File: src/rtl/seller_pkg.sv
// Shared constants and helpers for the seller vending FSM and its coin feeder.
// Prices and paid amounts are in units of 0.5 yuan.
package seller_pkg;

  localparam int unsigned PRICE_A  = 32'd3;
  localparam int unsigned PRICE_B  = 32'd5;
  localparam int unsigned PAID_MAX = 32'd6;

  localparam logic [1:0] MODE_GREEDY = 2'd0;
  localparam logic [1:0] MODE_HALF   = 2'd1;
  localparam logic [1:0] MODE_OVER   = 2'd2;

  typedef logic [2:0] feeder_state_t;
  localparam feeder_state_t ST_IDLE = 3'd0;
  localparam feeder_state_t ST_COIN = 3'd1;
  localparam feeder_state_t ST_GAP  = 3'd2;
  localparam feeder_state_t ST_WAIT = 3'd3;
  localparam feeder_state_t ST_DONE = 3'd4;

  function automatic int unsigned drink_target(input logic drink, input logic [1:0] mode);
    int unsigned price;
    price = drink ? PRICE_B : PRICE_A;
    return (mode == MODE_OVER) ? price + 32'd1 : price;
  endfunction

  function automatic int unsigned paid_sat(input int unsigned paid, input int unsigned add);
    int unsigned sum;
    sum = paid + add;
    return (sum > PAID_MAX) ? PAID_MAX : sum;
  endfunction

endpackage

File: src/rtl/seller_feeder_timer.sv
// Loadable down-counter shared by the coin-gap and vend-timeout phases.
// Load has priority over decrement; the count holds at zero.
module seller_feeder_timer #(
  parameter int W = 4
) (
  input  logic         clk,
  input  logic         rst,
  input  logic         load_i,
  input  logic [W-1:0] load_val_i,
  input  logic         dec_i,
  output logic         zero_o
);

  logic [W-1:0] count_q;
  logic [W-1:0] count_d;

  // next count: load, decrement or hold
  always_comb begin
    count_d = count_q;
    if (load_i) begin
      count_d = load_val_i;
    end else if (dec_i && (count_q != {W{1'b0}})) begin
      count_d = count_q - {{(W-1){1'b0}}, 1'b1};
    end else begin
      count_d = count_q;
    end
  end

  // count register
  always_ff @(posedge clk or posedge rst) begin
    if (rst) begin
      count_q <= {W{1'b0}};
    end else begin
      count_q <= count_d;
    end
  end

  assign zero_o = (count_q == {W{1'b0}});

endmodule

File: src/rtl/seller_coin_feeder.sv
// Customer-side coin feeder: pays for one drink with paced d1/d2 pulses, then
// checks the seller's vend and change response.
module seller_coin_feeder
  import seller_pkg::*;
#(
  parameter int GAP     = 1,
  parameter int TIMEOUT = 4,
  parameter int CNT_W   = 4
) (
  input  logic             clk,
  input  logic             rst,
  input  logic             start,
  input  logic             drink,
  input  logic [1:0]       mode,
  output logic             d1,
  output logic             d2,
  output logic             sel,
  input  logic             out1,
  input  logic             out2,
  input  logic             out3,
  output logic             busy,
  output logic             done,
  output logic             vend_ok,
  output logic             err,
  output logic [CNT_W-1:0] paid
);

  // Timer reload values: a phase of N cycles loads N-1 and ends on the zero flag.
  localparam logic [CNT_W-1:0] GAP_LD = CNT_W'((GAP > 0) ? GAP - 1 : 0);
  localparam logic [CNT_W-1:0] TO_LD  = CNT_W'((TIMEOUT > 0) ? TIMEOUT - 1 : 0);

  feeder_state_t    state_q, state_d;
  logic             d1_q, d1_d, d2_q, d2_d, sel_q, sel_d;
  logic             busy_q, busy_d, done_q, done_d;
  logic             vend_ok_q, vend_ok_d, err_q, err_d;
  logic [CNT_W-1:0] paid_q, paid_d, target_q, target_d;
  logic             drink_q, drink_d, half_q, half_d, over_q, over_d;

  logic [CNT_W-1:0] base_paid_s, base_target_s, tmr_val_s;
  logic             base_half_s, two_s, issue_s;
  logic             tmr_load_s, tmr_dec_s, tmr_zero_s;
  logic             vend_seen_s, vend_good_s;

  seller_feeder_timer #(.W(CNT_W)) u_timer (
    .clk        (clk),
    .rst        (rst),
    .load_i     (tmr_load_s),
    .load_val_i (tmr_val_s),
    .dec_i      (tmr_dec_s),
    .zero_o     (tmr_zero_s)
  );

  // coin choice: the first coin is chosen from the live inputs, later ones from latched state
  always_comb begin
    if (state_q == ST_IDLE) begin
      base_paid_s   = {CNT_W{1'b0}};
      base_target_s = CNT_W'(drink_target(drink, mode));
      base_half_s   = (mode == MODE_HALF);
    end else begin
      base_paid_s   = paid_q;
      base_target_s = target_q;
      base_half_s   = half_q;
    end
    two_s       = !base_half_s && ((base_target_s - base_paid_s) >= CNT_W'(2));
    vend_seen_s = out1 | out2;
    vend_good_s = (drink_q ? (out2 & ~out1) : (out1 & ~out2)) && (out3 == over_q);
  end

  // transaction FSM and registered output next-state
  always_comb begin
    state_d    = state_q;
    sel_d      = sel_q;
    busy_d     = busy_q;
    done_d     = 1'b0;
    vend_ok_d  = 1'b0;
    err_d      = 1'b0;
    paid_d     = paid_q;
    target_d   = target_q;
    drink_d    = drink_q;
    half_d     = half_q;
    over_d     = over_q;
    issue_s    = 1'b0;
    tmr_load_s = 1'b0;
    tmr_val_s  = {CNT_W{1'b0}};
    tmr_dec_s  = 1'b0;
    case (state_q)
      ST_IDLE: begin
        if (start) begin
          drink_d  = drink;
          half_d   = (mode == MODE_HALF);
          over_d   = (mode == MODE_OVER);
          target_d = base_target_s;
          sel_d    = drink;
          busy_d   = 1'b1;
          issue_s  = 1'b1;
          state_d  = ST_COIN;
        end else begin
          sel_d = 1'b0;
        end
      end
      ST_COIN: begin
        if (vend_seen_s) begin
          state_d = ST_DONE;
          busy_d  = 1'b0;
          done_d  = 1'b1;
          err_d   = 1'b1;
        end else if (paid_q >= target_q) begin
          state_d    = ST_WAIT;
          tmr_load_s = 1'b1;
          tmr_val_s  = TO_LD;
        end else if (GAP == 0) begin
          issue_s = 1'b1;
        end else begin
          state_d    = ST_GAP;
          tmr_load_s = 1'b1;
          tmr_val_s  = GAP_LD;
        end
      end
      ST_GAP: begin
        if (vend_seen_s) begin
          state_d = ST_DONE;
          busy_d  = 1'b0;
          done_d  = 1'b1;
          err_d   = 1'b1;
        end else if (tmr_zero_s) begin
          issue_s = 1'b1;
          state_d = ST_COIN;
        end else begin
          tmr_dec_s = 1'b1;
        end
      end
      ST_WAIT: begin
        if (vend_seen_s) begin
          state_d   = ST_DONE;
          busy_d    = 1'b0;
          done_d    = 1'b1;
          vend_ok_d = vend_good_s;
          err_d     = !vend_good_s;
        end else if (tmr_zero_s) begin
          state_d = ST_DONE;
          busy_d  = 1'b0;
          done_d  = 1'b1;
          err_d   = 1'b1;
        end else begin
          tmr_dec_s = 1'b1;
        end
      end
      ST_DONE: begin
        state_d = ST_IDLE;
        sel_d   = 1'b0;
      end
      default: begin
        state_d = ST_IDLE;
        busy_d  = 1'b0;
        sel_d   = 1'b0;
      end
    endcase
    if (issue_s) begin
      d2_d   = two_s;
      d1_d   = !two_s;
      paid_d = CNT_W'(paid_sat(32'(base_paid_s), two_s ? 32'd2 : 32'd1));
    end else begin
      d2_d = 1'b0;
      d1_d = 1'b0;
    end
  end

  // state and output registers
  always_ff @(posedge clk or posedge rst) begin
    if (rst) begin
      state_q   <= ST_IDLE;
      d1_q      <= 1'b0;
      d2_q      <= 1'b0;
      sel_q     <= 1'b0;
      busy_q    <= 1'b0;
      done_q    <= 1'b0;
      vend_ok_q <= 1'b0;
      err_q     <= 1'b0;
      paid_q    <= {CNT_W{1'b0}};
      target_q  <= {CNT_W{1'b0}};
      drink_q   <= 1'b0;
      half_q    <= 1'b0;
      over_q    <= 1'b0;
    end else begin
      state_q   <= state_d;
      d1_q      <= d1_d;
      d2_q      <= d2_d;
      sel_q     <= sel_d;
      busy_q    <= busy_d;
      done_q    <= done_d;
      vend_ok_q <= vend_ok_d;
      err_q     <= err_d;
      paid_q    <= paid_d;
      target_q  <= target_d;
      drink_q   <= drink_d;
      half_q    <= half_d;
      over_q    <= over_d;
    end
  end

  assign d1      = d1_q;
  assign d2      = d2_q;
  assign sel     = sel_q;
  assign busy    = busy_q;
  assign done    = done_q;
  assign vend_ok = vend_ok_q;
  assign err     = err_q;
  assign paid    = paid_q;

endmodule
File: config.mk
export PLATFORM = ihp-sg13g2
export DESIGN_NAME = seller_coin_feeder
export DESIGN_NICKNAME = d
export VERILOG_FILES = /design/src/rtl/seller_pkg.sv /design/src/rtl/seller_feeder_timer.sv /design/src/rtl/seller_coin_feeder.sv
export SDC_FILE = /design/constraint.sdc
export NUM_CORES = 1
export LEC_CHECK = 0
export BUFFER_PORTS_ARGS = -buffer_cell sg13g2_buf_4
export CAP_MARGIN = 20
export CORE_AREA = 20 20 105 108
export DETAILED_ROUTE_END_ITERATION = 10
export DIE_AREA = 0 0 125 128
export PLACE_DENSITY = 0.51
export RECOVER_POWER = 50
export SLEW_MARGIN = 20
export SYNTH_ARGS = -nofsm -noshare
export SYNTH_HDL_FRONTEND = slang
export SYNTH_SLANG_ARGS = --single-unit
File: constraint.sdc
create_clock -name clk -period 1.3 [get_ports clk]
set_clock_uncertainty 0.05 [all_clocks]
set_input_delay 0.13 -clock clk [delete_from_list [all_inputs] [get_ports clk]]
set_output_delay 0.13 -clock clk [all_outputs]
set_load 0.02 [all_outputs]
==> Word level (Yosys, flattened, before mapping) <==
Cells that the tools add are included.
{ "totals": {"reg_bits": 25, "latchBits": 0, "ram_bits": 0, "mem_bits_ro": 0, "inputBits": 9, "out_inout_bits": 11, "word_cells": 100, "memories": 0} }
{ "classes": {"n_addsub": 4, "multipliers": 0, "div_mod_pow": 0, "n_lt_le_gt_ge": 3, "n_eq_ne": 11, "n_shift": 0, "muxes": 46, "bitwise_logic": 6, "reduce_logical": 16} }
{ "ops": {"columns": ["op", "n"], "rows": [
  ["4-bit two-way mux", 6],
  ["1-bit two-way mux", 23],
  ["3-bit two-way mux", 7],
  ["3-bit case mux with 4 select lines", 1],
  ["2-bit two-way mux", 4],
  ["1-bit case mux with 2 select lines", 4],
  ["3-bit by 2-bit == test with 1-bit output, second input constant", 2],
  ["3-bit inequality test, second input constant", 2],
  ["4-bit by 2-bit adder with 5-bit output", 1],
  ["5-bit by 3-bit greater-than comparator with 1-bit output, second input constant", 1],
  ["3-bit by 1-bit adder with 4-bit output, second input constant", 1],
  ["4-bit by 2-bit greater-or-equal comparator with 1-bit output, second input constant", 1],
  ["4-bit greater-or-equal comparator", 1],
  ["4-bit zero test", 1],
  ["1-bit case mux with 4 select lines", 1],
  ["4-bit AND reduction", 1],
  ["4-bit nonzero test", 1],
  ["2-bit OR reduction", 2],
  ["4-bit by 1-bit subtractor with 4-bit output, second input constant", 1],
  ["4-bit subtractor", 1],
  ["3-bit by 1-bit == test with 1-bit output, second input constant", 1],
  ["3-bit == test, second input constant", 1],
  ["1-bit logical AND", 3],
  ["1-bit zero test", 3],
  ["other kinds (13)", 16]
]} }

==> Logic depth before layout (Yosys ltp) <==
Gate-level depths: netlist (run 1).
{ "depth": {"ltp_word": 11, "mapped_depth": 8, "depth_no_buf": 7} }

==> Cells and area by module <==
A second synthesis (run 1) with hierarchy kept.
{ "unflattened": {"cells_unflattened": 152, "area_unflattened_um2": 2447.5} }
{ "by_module_without_submodules": {"columns": ["mod", "instances", "cells_per_inst", "area_each_um2", "seq_area_each_um2"], "rows": [
  ["seller_coin_feeder", 1, 125, 2032.1, 979.8],
  ["seller_feeder_timer", 1, 27, 415.5, 196.0]
]} }

==> Worst setup path before layout (run 1) <==
OpenSTA, ideal clock, no wires.
{ "synth_path": {"path_type": "register to register", "start": "register paid_q[2] (netlist: paid[2])", "end": "register paid_q[1] (netlist: paid[1])", "setup_ns": 0.128, "t_arrival_ns": 1.183, "required_time_ns": 1.122, "slack_ns": -0.061, "stages_incl_launch_ff": 9, "path_buffers": 1, "period_less_slack_ns": 1.361, "cell_sequence": "dfrbpq_1 -> buf_8 -> xor2_1 -> nor4_1 -> or4_1 -> and4_1 -> or3_2 -> a21o_1 -> a22oi_1"} }
{ "synth_between": {"elab_chain_cells": 8} }
{ "synth_rtl": {"columns": ["item", "line_no", "rtl"], "rows": [
  ["start, declared", "seller_coin_feeder.sv:36", "logic [CNT_W-1:0] paid_q, paid_d, target_q, target_d;"],
  ["start signal, assigned", "seller_coin_feeder.sv:179", "paid_q <= {CNT_W{1'b0}};"],
  ["start signal, assigned", "seller_coin_feeder.sv:193", "paid_q <= paid_d;"],
  ["4-bit two-way mux (*)", "seller_coin_feeder.sv:55", "if (state_q == ST_IDLE) begin"],
  ["4-bit subtractor", "seller_coin_feeder.sv:64", "two_s = !base_half_s && ((base_target_s - base_paid_s) >= CNT_W'(2));"],
  ["4-bit by 2-bit greater-or-equal comparator with 1-bit output", "seller_coin_feeder.sv:64", null],
  ["1-bit logical AND", "seller_coin_feeder.sv:64", null],
  ["2-bit two-way mux", "seller_coin_feeder.sv:161", "paid_d = CNT_W'(paid_sat(32'(base_paid_s), two_s ? 32'd2 : 32'd1));"],
  ["4-bit by 2-bit adder with 5-bit output (*)", "seller_pkg.sv:28", "sum = paid + add;"],
  ["5-bit by 3-bit greater-than comparator with 1-bit output", "seller_pkg.sv:29", "return (sum > PAID_MAX) ? PAID_MAX : sum;"],
  ["4-bit two-way mux (*)", "seller_pkg.sv:29", null]
]} }
Every way passes the cells marked *; elsewhere a longest branch is shown, timed or not.
A chain may end at the register's enable or synchronous reset.

==> Worst setup path after layout (run 1) <==
Ends and elaborated chain as after synthesis.

==> flow_metrics.tcl, run 1 <==
set metrics [dict create \
    status "complete, but fails checks" \
    violations "negative setup slack" \
    syn_inst 154 \
    antenna_found_initial 0 \
    ctsHoldBuffers 0 \
    leakagePower_nw 271 \
    cts_buffer_depth 2 \
    n_tap_cell 0 \
    grt_overflow 0 \
    syn_area_per_cell_um2 15.8 \
    ys.warnings.count 1 \
    finalCritPeriodShare 1.04 \
    die_x_um 125 \
    insertion_delay_ps 190 \
    yosysTopAreaCell "dfrbpq_1" \
    synth_top_area_frac 0.485 \
    grt.metal4_usage 0 \
    wirelength_um 4650 \
    synth_seq_area_share 0.485 \
    placedCellCount 188 \
    rows 22 \
    wl_metal2_um 2460 \
    core-area_um2 7030 \
    antenna_cells 0 \
    hold_violations 0 \
    max_freq_mhz 737 \
    cts.sinks 24 \
    vias_per_cell 6.18 \
    tightest_slew_ps 216 \
    clk_pin_slew_ps 40 \
    nFillCells 437 \
    wl_metal4_um 106 \
    metal3WireLength_um 2090 \
    post-route-drc-count 0 \
    grt.total_usage 0.0409 \
    place_congestion 0.487 \
    numPortBuffers 18 \
    cts_made_buffers 5 \
    hold_class "input pin to flip-flop" \
    cp.arrival_ps 1370 \
    rsz0062_at_grt "yes" \
    htree_levels 2 \
    vias 1235 \
    total_power_mw 3.02 \
    vdd_drop_max_uv 12700 \
    multiInputGateArea_um2 1110 \
    drive_gt1_frac 0.170 \
    synth.area.top_cells "dfrbpq_1 48%, nor2_1 5.4%, o21ai_1 5.2%" \
    final_area_um2 2910 \
    ant_nets 0 \
    grt_max_degree 9 \
    synth_cell_types 30 \
    seq_area_um2 1180 \
    synth_nets 163 \
    cts_root_buf "buf_4" \
    wl_per_cell_um 23.3 \
    top_usage_layer "Metal2" \
    relSlewSlack 0.914 \
    area_growth_pct 20.0 \
    fin_nets 208 \
    grt_pass1_vias 1221 \
    die_y_um 128 \
    drt-pass1-iter-count 4 \
    drv_fanout 0 \
    post_synth_most_frequent_cells "24 x dfrbpq_1, 18 x nor2_1, 14 x o21ai_1" \
    setup_viol 4 \
    cp-start-kind "flip-flop" \
    worst_slack_ps -56.1 \
    grt_pass1_wl_um 7270 \
    drt_iter0_drc 49 \
    critPathRequiredTime_ps 1310 \
    metal3_usage 0.0680 \
    use_metal2 0.100 \
    dpl_cell_area_um2 2790 \
    synth.most_common_cell "dfrbpq_1" \
    ys_seq_elements 24 \
    final_cells 200 \
    critPathCaptureType "flip-flop" \
    maxSlewViolCount 0 \
    start_util 0.345 \
    dpl.hpwl_um 3700 \
    maxCapViolations 0 \
    powerDensity_nw_per_um2 1040 \
    pin_count 20 \
    critPathMaxFanout 4 \
    period_needed_ps 1360 \
    synth_area_um2 2430 \
    worst-setup-path-type "flip-flop to flip-flop" \
    synth_ff_type "dfrbpq_1" \
    die-area_um2 16000 \
    cts_tree "done" \
]
==> stage by stage <==
stage                     hold slack, ps   util  setup slack, ps  setup TNS, ps
after floorplan                      152      -            -13.7          -13.7
after global placement               216  0.396             42.4              0
after detailed placement             219  0.396            -29.4          -39.2
after CTS                           49.4  0.414            -14.7          -15.1
after global routing                47.0  0.415             -125           -466
final                               52.7  0.415            -56.1           -105
==> metal layers <==
metal,vias to the layer above,share of wire
Metal1,640,-
Metal2,572,0.53
Metal3,23,0.45
Metal4,0,0.023
Metal5,-,0
==> cell usage in the layout (no fill, tap or decap), types with 2 or more instances in the layout <==
cell	n
buf_1	28
buf_4	20
dfrbpq_1	19
nor2_1	18
o21ai_1	14
inv_1	13
a21oi_1	12
nand2_1	8
nor2b_1	7
nor3_1	5
nand2b_1	5
a22oi_1	5
dfrbpq_2	5
nand3_1	4
xor2_1	3
and2_1	3
a221oi_1	3
a21o_1	3
buf_2	3
xnor2_1	2
nand3b_1	2
nor4_2	2
and4_1	2
nor4_1	2
and3_1	2
mux2_1	2
==> final cells by class <==
cell class	instances	area share
sequential	24	0.407
multi-input combinational	110	0.383
clock buffer	8	0.0324
timing repair buffer	44	0.151
inverter	13	0.0243
tie	1	0.00249
==> registers in the layout, summed over array words and instances, names as in the netlist, 3 cells and up <==
register	cells
state_q	3
paid	3
u_timer.count_q	4
target_q	4
==> logic make-up (layout without fill, tap and decap cells) <==
kind of cell / Yosys count / count (layout) / synth area share
other: 1 / 1 / 0.00299
AOI/OAI and AO/OA: 38 / 38 / 0.159
buffers and inverters: 19 / 65 / 0.0636
and+or+nand+nor: 65 / 65 / 0.245
xor gates and xnor gates: 5 / 5 / 0.0299
DFF: 24 / 24 / 0.485
muxes: 2 / 2 / 0.0150
==> critical path, stage by stage, from the launching register on <==
cell and delay (ps):
dfrbpq_2 220, xor2_1 180, nor4_2 70, or4_1 200, and4_1 90, or3_2 190, a21o_1 150, a22oi_1 80
==> where the power goes <==
| group | internal, mW | total (mW) | switching, mW |
|---|---|---|---|
| Combinational | 0.529 | 1.18 | 0.652 |
| Clock | 0.168 | 0.328 | 0.160 |
| Sequential | 1.38 | 1.51 | 0.130 |
| Total | 2.07 | 3.02 | 0.941 |
==> timing repair <==
| action | CTS | global route |
|---|---|---|
| endpoints found under the setup margin | 3 | 5 |
| hold endpoints to repair | 0 | 0 |
| gates resized for setup | 5 | 3 |
| setup buffers | 1 | 3 |
| pin swaps | 6 | 6 |
==> worst paths after layout <==
| check | start | endpoint | slack (ps) | depth (start not counted) |
|---|---|---|---|---|
| worst max register to register | paid[2] | paid[1] | -60 | 7 |
| worst max-delay path | paid[2] | paid[1] | -60 | 7 |
| worst min register to register | u_timer.count_q[3] | u_timer.count_q[3] | 230 | 2 |
| worst min-delay path | start | target_q[3] | 50 | 2 |
| max in group asynchronous | rst | u_timer.count_q[1] | 360 | 4 |
| min in group asynchronous | rst | state_q[1] | 360 | 2 |
Note: power is estimated with default switching activity, not from simulation.
==> run 2, diff against run 1 <==
--- a/config.mk
+++ b/config.mk
@@ -5,7 +5,7 @@
 export SDC_FILE = /design/constraint.sdc
 export NUM_CORES = 1
 export LEC_CHECK = 0
-export BUFFER_PORTS_ARGS = -buffer_cell sg13g2_buf_4
+export BUFFER_PORTS_ARGS = -buffer_cell sg13g2_buf_2
 export CAP_MARGIN = 20
 export CORE_AREA = 20 20 105 108
 export DETAILED_ROUTE_END_ITERATION = 10
==> flow_metrics.tcl, run 2 (synthesis gave the netlist of run 1 again) <==
set metrics [dict create \
    wl_metal2_um 2320 \
    rows 22 \
    max_freq_mhz 748 \
    wl_per_cell_um 23.3 \
    grt_overflow 0 \
    drt_iter0_drc 55 \
    maxCapViolations 0 \
    final_common_cell "buf_1" \
    seq_area_um2 1180 \
    cts.sinks 24 \
    final_cell_mix "25 x buf_1, 19 x dfrbpq_1, 18 x nor2_1" \
    leakagePower_nw 272 \
    violations "negative setup slack" \
    fin_util 0.392 \
    setup_tns_ps -91.0 \
    critPathMaxFanout 4 \
    pwr-share-comb 0.357 \
    die-area_um2 16000 \
    critPathCaptureType "flip-flop" \
    numPortBuffers 18 \
    htree_levels 2 \
    fin_nets 202 \
    cts_tree "done" \
    vdd_drop_max_uv 6610 \
    placedCellCount 186 \
    drive_gt1_frac 0.149 \
    netSwitchingFraction 0.310 \
    cp_slowest_cell "dfrbpq_2" \
    dpl_cell_area_um2 2650 \
    grt_pass1_wl_um 7310 \
    vias 1190 \
    powerDensity_nw_per_um2 1050 \
    multiInputGateArea_um2 1090 \
    insertion_delay_ps 190 \
    rsz0062_at_grt "yes" \
    nFillCells 471 \
    cts_buffer_depth 2 \
    cts_root_buf "buf_4" \
    top_regs "target_q: 4 flops, u_timer.count_q: 4 flops" \
    wl_metal4_um 85 \
    hold_violations 0 \
    drt-pass1-iter-count 4 \
    n_tap_cell 0 \
    final_area_um2 2750 \
    worst-setup-path-type "flip-flop to flip-flop" \
    pin_count 20 \
    tightest_slew_ps 283 \
    r2r_end "paid[1]" \
    cts_made_buffers 5 \
    grt.total_usage 0.0404 \
    holdWs_ps 59.9 \
    die_x_um 125 \
    power.share.clock 0.113 \
    ant_nets 0 \
    finalCritPeriodShare 1.03 \
    post-route-drc-count 0 \
    reg2regPathDepth 7 \
    ctsHoldBuffers 0 \
    status "complete, but fails checks" \
    start_util 0.345 \
    hold-path-endpoint "target_q[3]" \
    critPathRequiredTime_ps 1310 \
    clk_pin_slew_ps 50 \
    area_growth_pct 13.4 \
    relSlewSlack 0.887 \
    antenna_cells 0 \
    maxSlewViolCount 0 \
    place_congestion 0.481 \
    cpPeakStageDelay_ps 210 \
    rrSetupSlack_ps -40 \
    drv_fanout 0 \
    p_int_mw 1.99 \
    grt_max_degree 9 \
    timing.rr.start "target_q[2]" \
    p_sw_uw 892 \
    core-area_um2 7030 \
    vias_per_cell 6.13 \
    path_cells "xor2_1, nor4_1, or4_1, and4_1, or3_2, a21o_1, a22oi_1" \
    die_y_um 128 \
    hold_depth 2 \
    wirelength_um 4520 \
    grt_pass1_vias 1227 \
    metal3WireLength_um 2110 \
    worst_slack_ps -36.2 \
    final_cells 194 \
    dpl.hpwl_um 3650 \
    hold_class "input pin to flip-flop" \
    period_needed_ps 1340 \
    cp-start-kind "flip-flop" \
    cp.arrival_ps 1350 \
    setup_viol 4 \
    seqPwrFrac 0.530 \
    hp-start "start" \
    antenna_found_initial 0 \
]
[run 2: cell types whose count changed in the layout (fill, tap and decap cells not counted)]
cell / before / now
buf_4: 20 / 5
buf_2: 3 / 16
buf_1: 28 / 25
nor4_1: 2 / 4
nor4_2: 2 / 0
dlygate4sd2_1: 1 / 0
nor2b_1: 7 / 8
nor2b_2: 1 / 0
[run 2: critical path: cells and delay by family (launching register included)]
family / cells / cell delay, ps
simple gates: 4 / 580
flops: 1 / 210
compound gates: 2 / 210
xor+xnor: 1 / 150
[run 2: per-stage QoR]
| step | total power [mW] | worst slack, ps |
|---|---|---|
| after floorplan | 2.27 | -13.7 |
| after global placement | 2.54 | 24.0 |
| after detailed placement | 2.56 | -29.6 |
| after CTS | 2.89 | -15.2 |
| after global routing | 3.05 | -113 |
| final | 2.88 | -36.2 |
[run 2: layout make-up]
cell class | instances | area share
Multi-Input combinational cell | 110 | 0.396
Inverter | 13 | 0.0257
Clock buffer | 8 | 0.0343
Tie cell | 1 | 0.00264
Sequential cell | 24 | 0.431
Timing Repair Buffer | 38 | 0.111
[run 2: what timing repair did]
item,4_1_cts,5_1_grt
setup buffers,0,0
setup endpoints to repair,4,5
resized for setup,2,1
pin swaps,1,2
[run 2: power groups by stage]
stage               Combinational (mW)  Sequential [mW]  Clock (mW)
CTS                               1.03             1.52       0.336
finish                            1.03             1.52       0.326
floorplan                        0.713             1.56           0
global route                      1.14             1.55       0.360
global placement                  1.01             1.52           0
detailed placement                1.03             1.53           0
[run 2: how the worst max path moves through the flow]
stage | endpoint | startpoint | depth (start not counted) | slack (ps)
2_1_floorplan | paid[1] | paid[2] | 8 | -10
5_1_grt | paid[1] | target_q[2] | 7 | -110
3_3_place_gp | paid[1] | paid[1] | 7 | 20
4_1_cts | paid[1] | target_q[2] | 7 | -20
6_report | paid[1] | target_q[2] | 7 | -40
3_5_place_dp | paid[1] | target_q[2] | 7 | -30
[run 2: per-layer routing]
metal / share of wire / up-vias / global-route usage
Metal5: 0 / - / 0
Metal4: 0.019 / 0 / 0
Metal3: 0.47 / 19 / 0.0657
Metal2: 0.51 / 544 / 0.101
Metal1: - / 627 / -
==> run 3, diff against run 2 <==
--- a/config.mk
+++ b/config.mk
@@ -5,12 +5,15 @@
 export SDC_FILE = /design/constraint.sdc
 export NUM_CORES = 1
 export LEC_CHECK = 0
+export ABC_AREA = 1
 export BUFFER_PORTS_ARGS = -buffer_cell sg13g2_buf_2
 export CAP_MARGIN = 20
+export CELL_PAD_IN_SITES_DETAIL_PLACEMENT = 1
+export CELL_PAD_IN_SITES_GLOBAL_PLACEMENT = 2
 export CORE_AREA = 20 20 105 108
 export DETAILED_ROUTE_END_ITERATION = 10
 export DIE_AREA = 0 0 125 128
-export PLACE_DENSITY = 0.51
+export PLACE_DENSITY = 0.73
 export RECOVER_POWER = 50
 export SLEW_MARGIN = 20
 export SYNTH_ARGS = -nofsm -noshare
==> constraint.sdc (replaced) <==
create_clock -name clk -period 1.5 [get_ports clk]
set_clock_uncertainty 0.05 [all_clocks]
set_input_delay 0.15 -clock clk [delete_from_list [all_inputs] [get_ports clk]]
set_output_delay 0.15 -clock clk [all_outputs]
set_load 0.02 [all_outputs]
==> flow_metrics.tcl, run 3 <==
set metrics [dict create \
    grt_pass1_vias 1296 \
    fin_util 0.416 \
    synth_top_area_frac 0.488 \
    ctsHoldBuffers 0 \
    cp_slowest_cell "dfrbpq_2" \
    status "complete, but fails checks" \
    top_regs "target_q: 4 flops, u_timer.count_q: 4 flops" \
    antenna_found_initial 0 \
    relSlewSlack 0.903 \
    tightest_slew_ps 242 \
    r2r_end "paid[1]" \
    grt_overflow 0 \
    drive_gt1_frac 0.190 \
    place_congestion 0.493 \
    worst-setup-path-type "flip-flop to flip-flop" \
    max_freq_mhz 634 \
    cts_made_buffers 5 \
    numPortBuffers 18 \
    wirelength_um 5330 \
    core-area_um2 7030 \
    worst_slack_ps -78.2 \
    fin_nets 237 \
    synth.area.top_cells "dfrbpq_1 49%, nand2_1 7.8%, inv_1 7.2%" \
    critPathTopFamily "simple AND/OR/NAND/NOR gates" \
    finalCritPeriodShare 1.05 \
    total_power_mw 2.81 \
    rrSetupSlack_ps -80 \
    path_cells "nor3_2, buf_8, inv_8, buf_4, buf_1, a21oi_1, nand3_1, nand2_2, nand2_2, nand2_2, nand2_2, buf_1, nand3_1, nand2_1, nand2_2, nand2_2" \
    critPathMaxFanout 6 \
    area_growth_pct 21.2 \
    clk_pin_slew_ps 50 \
    insertion_delay_ps 200 \
    drt_iter0_drc 50 \
    cp-start-kind "flip-flop" \
    vdd_drop_max_uv 7830 \
    multiInputGateArea_um2 1060 \
    violations "negative setup slack" \
    hold_violations 0 \
    post-route-drc-count 0 \
    critPathCaptureType "flip-flop" \
    critPathRequiredTime_ps 1540 \
    synthSimpleGateAreaFrac 0.272 \
    post_synth_most_frequent_cells "32 x inv_1, 26 x nand2_1, 24 x dfrbpq_1" \
    syn_inst 173 \
    path_buf_inv 5 \
    cts_buffer_depth 2 \
    cts.sinks 24 \
    synth_nets 182 \
    synth_area_um2 2410 \
    setup_viol 4 \
    final_cell_mix "32 x buf_1, 31 x inv_1, 23 x dfrbpq_1" \
    pin_count 20 \
    ys_seq_elements 24 \
    cts_tree "done" \
    grt_max_degree 9 \
    synth_compound_area_frac 0.119 \
    syn_area_per_cell_um2 13.9 \
    synth.most_common_cell "inv_1" \
    grt_pass1_wl_um 8330 \
    cpPeakStageDelay_ps 200 \
    holdWs_ps 113 \
    vias 1239 \
    powerDensity_nw_per_um2 961 \
    start_util 0.343 \
    synth_comb_area_leader "simple AND/OR/NAND/NOR gates" \
    rsz0062_at_grt "yes" \
    synth_seq_area_share 0.488 \
    ant_nets 0 \
    nFillCells 539 \
    dpl.hpwl_um 4280 \
    htree_levels 2 \
    yosysTopAreaCell "dfrbpq_1" \
    die_x_um 125 \
    wl_metal2_um 3250 \
    crit_end "paid[1]" \
    cp.arrival_ps 1620 \
    crit_path_start "state_q[2]" \
    synth_cell_types 22 \
    rows 22 \
    maxCapViolations 0 \
    drv_fanout 0 \
    crit_cells 16 \
    die_y_um 128 \
    die-area_um2 16000 \
    maxSlewViolCount 0 \
    final_common_cell "buf_1" \
    synth_ff_type "dfrbpq_1" \
    cts_root_buf "buf_4" \
    wl_per_cell_um 23.6 \
    vias_per_cell 5.48 \
    antenna_cells 0 \
    period_needed_ps 1580 \
    metal3WireLength_um 2040 \
    leakagePower_nw 243 \
    synthXorXnorAreaFrac 0.0361 \
    wl_metal4_um 33 \
    synthMuxAreaShare 0 \
    timing.rr.start "state_q[2]" \
    grt.total_usage 0.0472 \
    n_tap_cell 0 \
    hold_class "input pin to flip-flop" \
    reg2regPathDepth 16 \
    ys.warnings.count 1 \
    cp_common_cell "nand2_2" \
    seq_area_um2 1180 \
    drt-pass1-iter-count 4 \
]
## run 3: changes by cell type in the layout (fill, tap and decap cells not counted), sizes merged, moves of 3 or more
| cell | delta |
|---|---|
| and2 | -3 |
| nand2b | -3 |
| nor2b | -5 |
| inv | +20 |
| nand3 | +6 |
| nand2 | +26 |
| a221oi | -3 |
| buf | +9 |
## run 3: cell families (layout without fill, tap and decap cells)
group / after synthesis / after routing
AOI/OAI and AO/OA: 30 / 30
other: 1 / 1
buffers and inverters: 35 / 88
DFF: 24 / 24
xor gates and xnor gates: 6 / 6
and+or+nand+nor: 77 / 77
## run 3: metrics by stage
| step | area, um2 | setup slack, ps | cells | setup TNS, ps |
|---|---|---|---|---|
| floorplan | 2410 | 18.1 | 173 | 0 |
| detailed placement | 2730 | -125 | 212 | -325 |
| CTS | 2900 | -55.0 | 225 | -145 |
| finish | 2920 | -78.2 | 226 | -174 |
| global placement | 2730 | -50.6 | 212 | -98.2 |
| global route | 2920 | -189 | 226 | -612 |
## run 3: per-layer routing
layer   track usage  part of all wire
Metal2        0.133              0.61
Metal3       0.0653              0.38
Metal4            0            0.0062
Metal5            0                 0
## run 3: worst register-to-register path: stages, from the launching register on
cell and delay [ps]:
dfrbpq_2 200, nor3_2 120, buf_8 110, inv_8 30
buf_4 70, buf_1 90, a21oi_1 130, nand3_1 130
nand2_2 60, nand2_2 80, nand2_2 50, nand2_2 110
buf_1 90, nand3_1 30, nand2_1 60, nand2_2 40
nand2_2 40
## run 3: what timing repair did
| action | 4_1_cts | 5_1_grt |
|---|---|---|
| setup buffers | 8 | 3 |
| resized for setup | 7 | 4 |
| pin swaps | 9 | 6 |
| setup endpoints to repair | 3 | 4 |
## run 3: cell type report
| cell class | count | share of cell area |
|---|---|---|
| clock buffer | 5 | 0.0248 |
| inverter | 33 | 0.0664 |
| multi-input combinational | 113 | 0.361 |
| sequential | 24 | 0.403 |
| tie | 1 | 0.00248 |
| timing repair buffer | 50 | 0.142 |
## run 3: worst min-delay path by stage
stage                     slack (ps)                 end  depth (start not counted)               start
after floorplan                  200              half_q                          2               start
after global placement           220  u_timer.count_q[3]                          1  u_timer.count_q[3]
after detailed placement         230  u_timer.count_q[3]                          1  u_timer.count_q[3]
after CTS                        110              half_q                          3               start
after global routing             110              half_q                          3               start
final                            110              half_q                          3               start
## run 3: power by group
part / internal [mW] / total, mW / switching [mW]
Clock: 0.123 / 0.264 / 0.141
Sequential: 1.17 / 1.26 / 0.0850
Combinational: 0.538 / 1.29 / 0.748
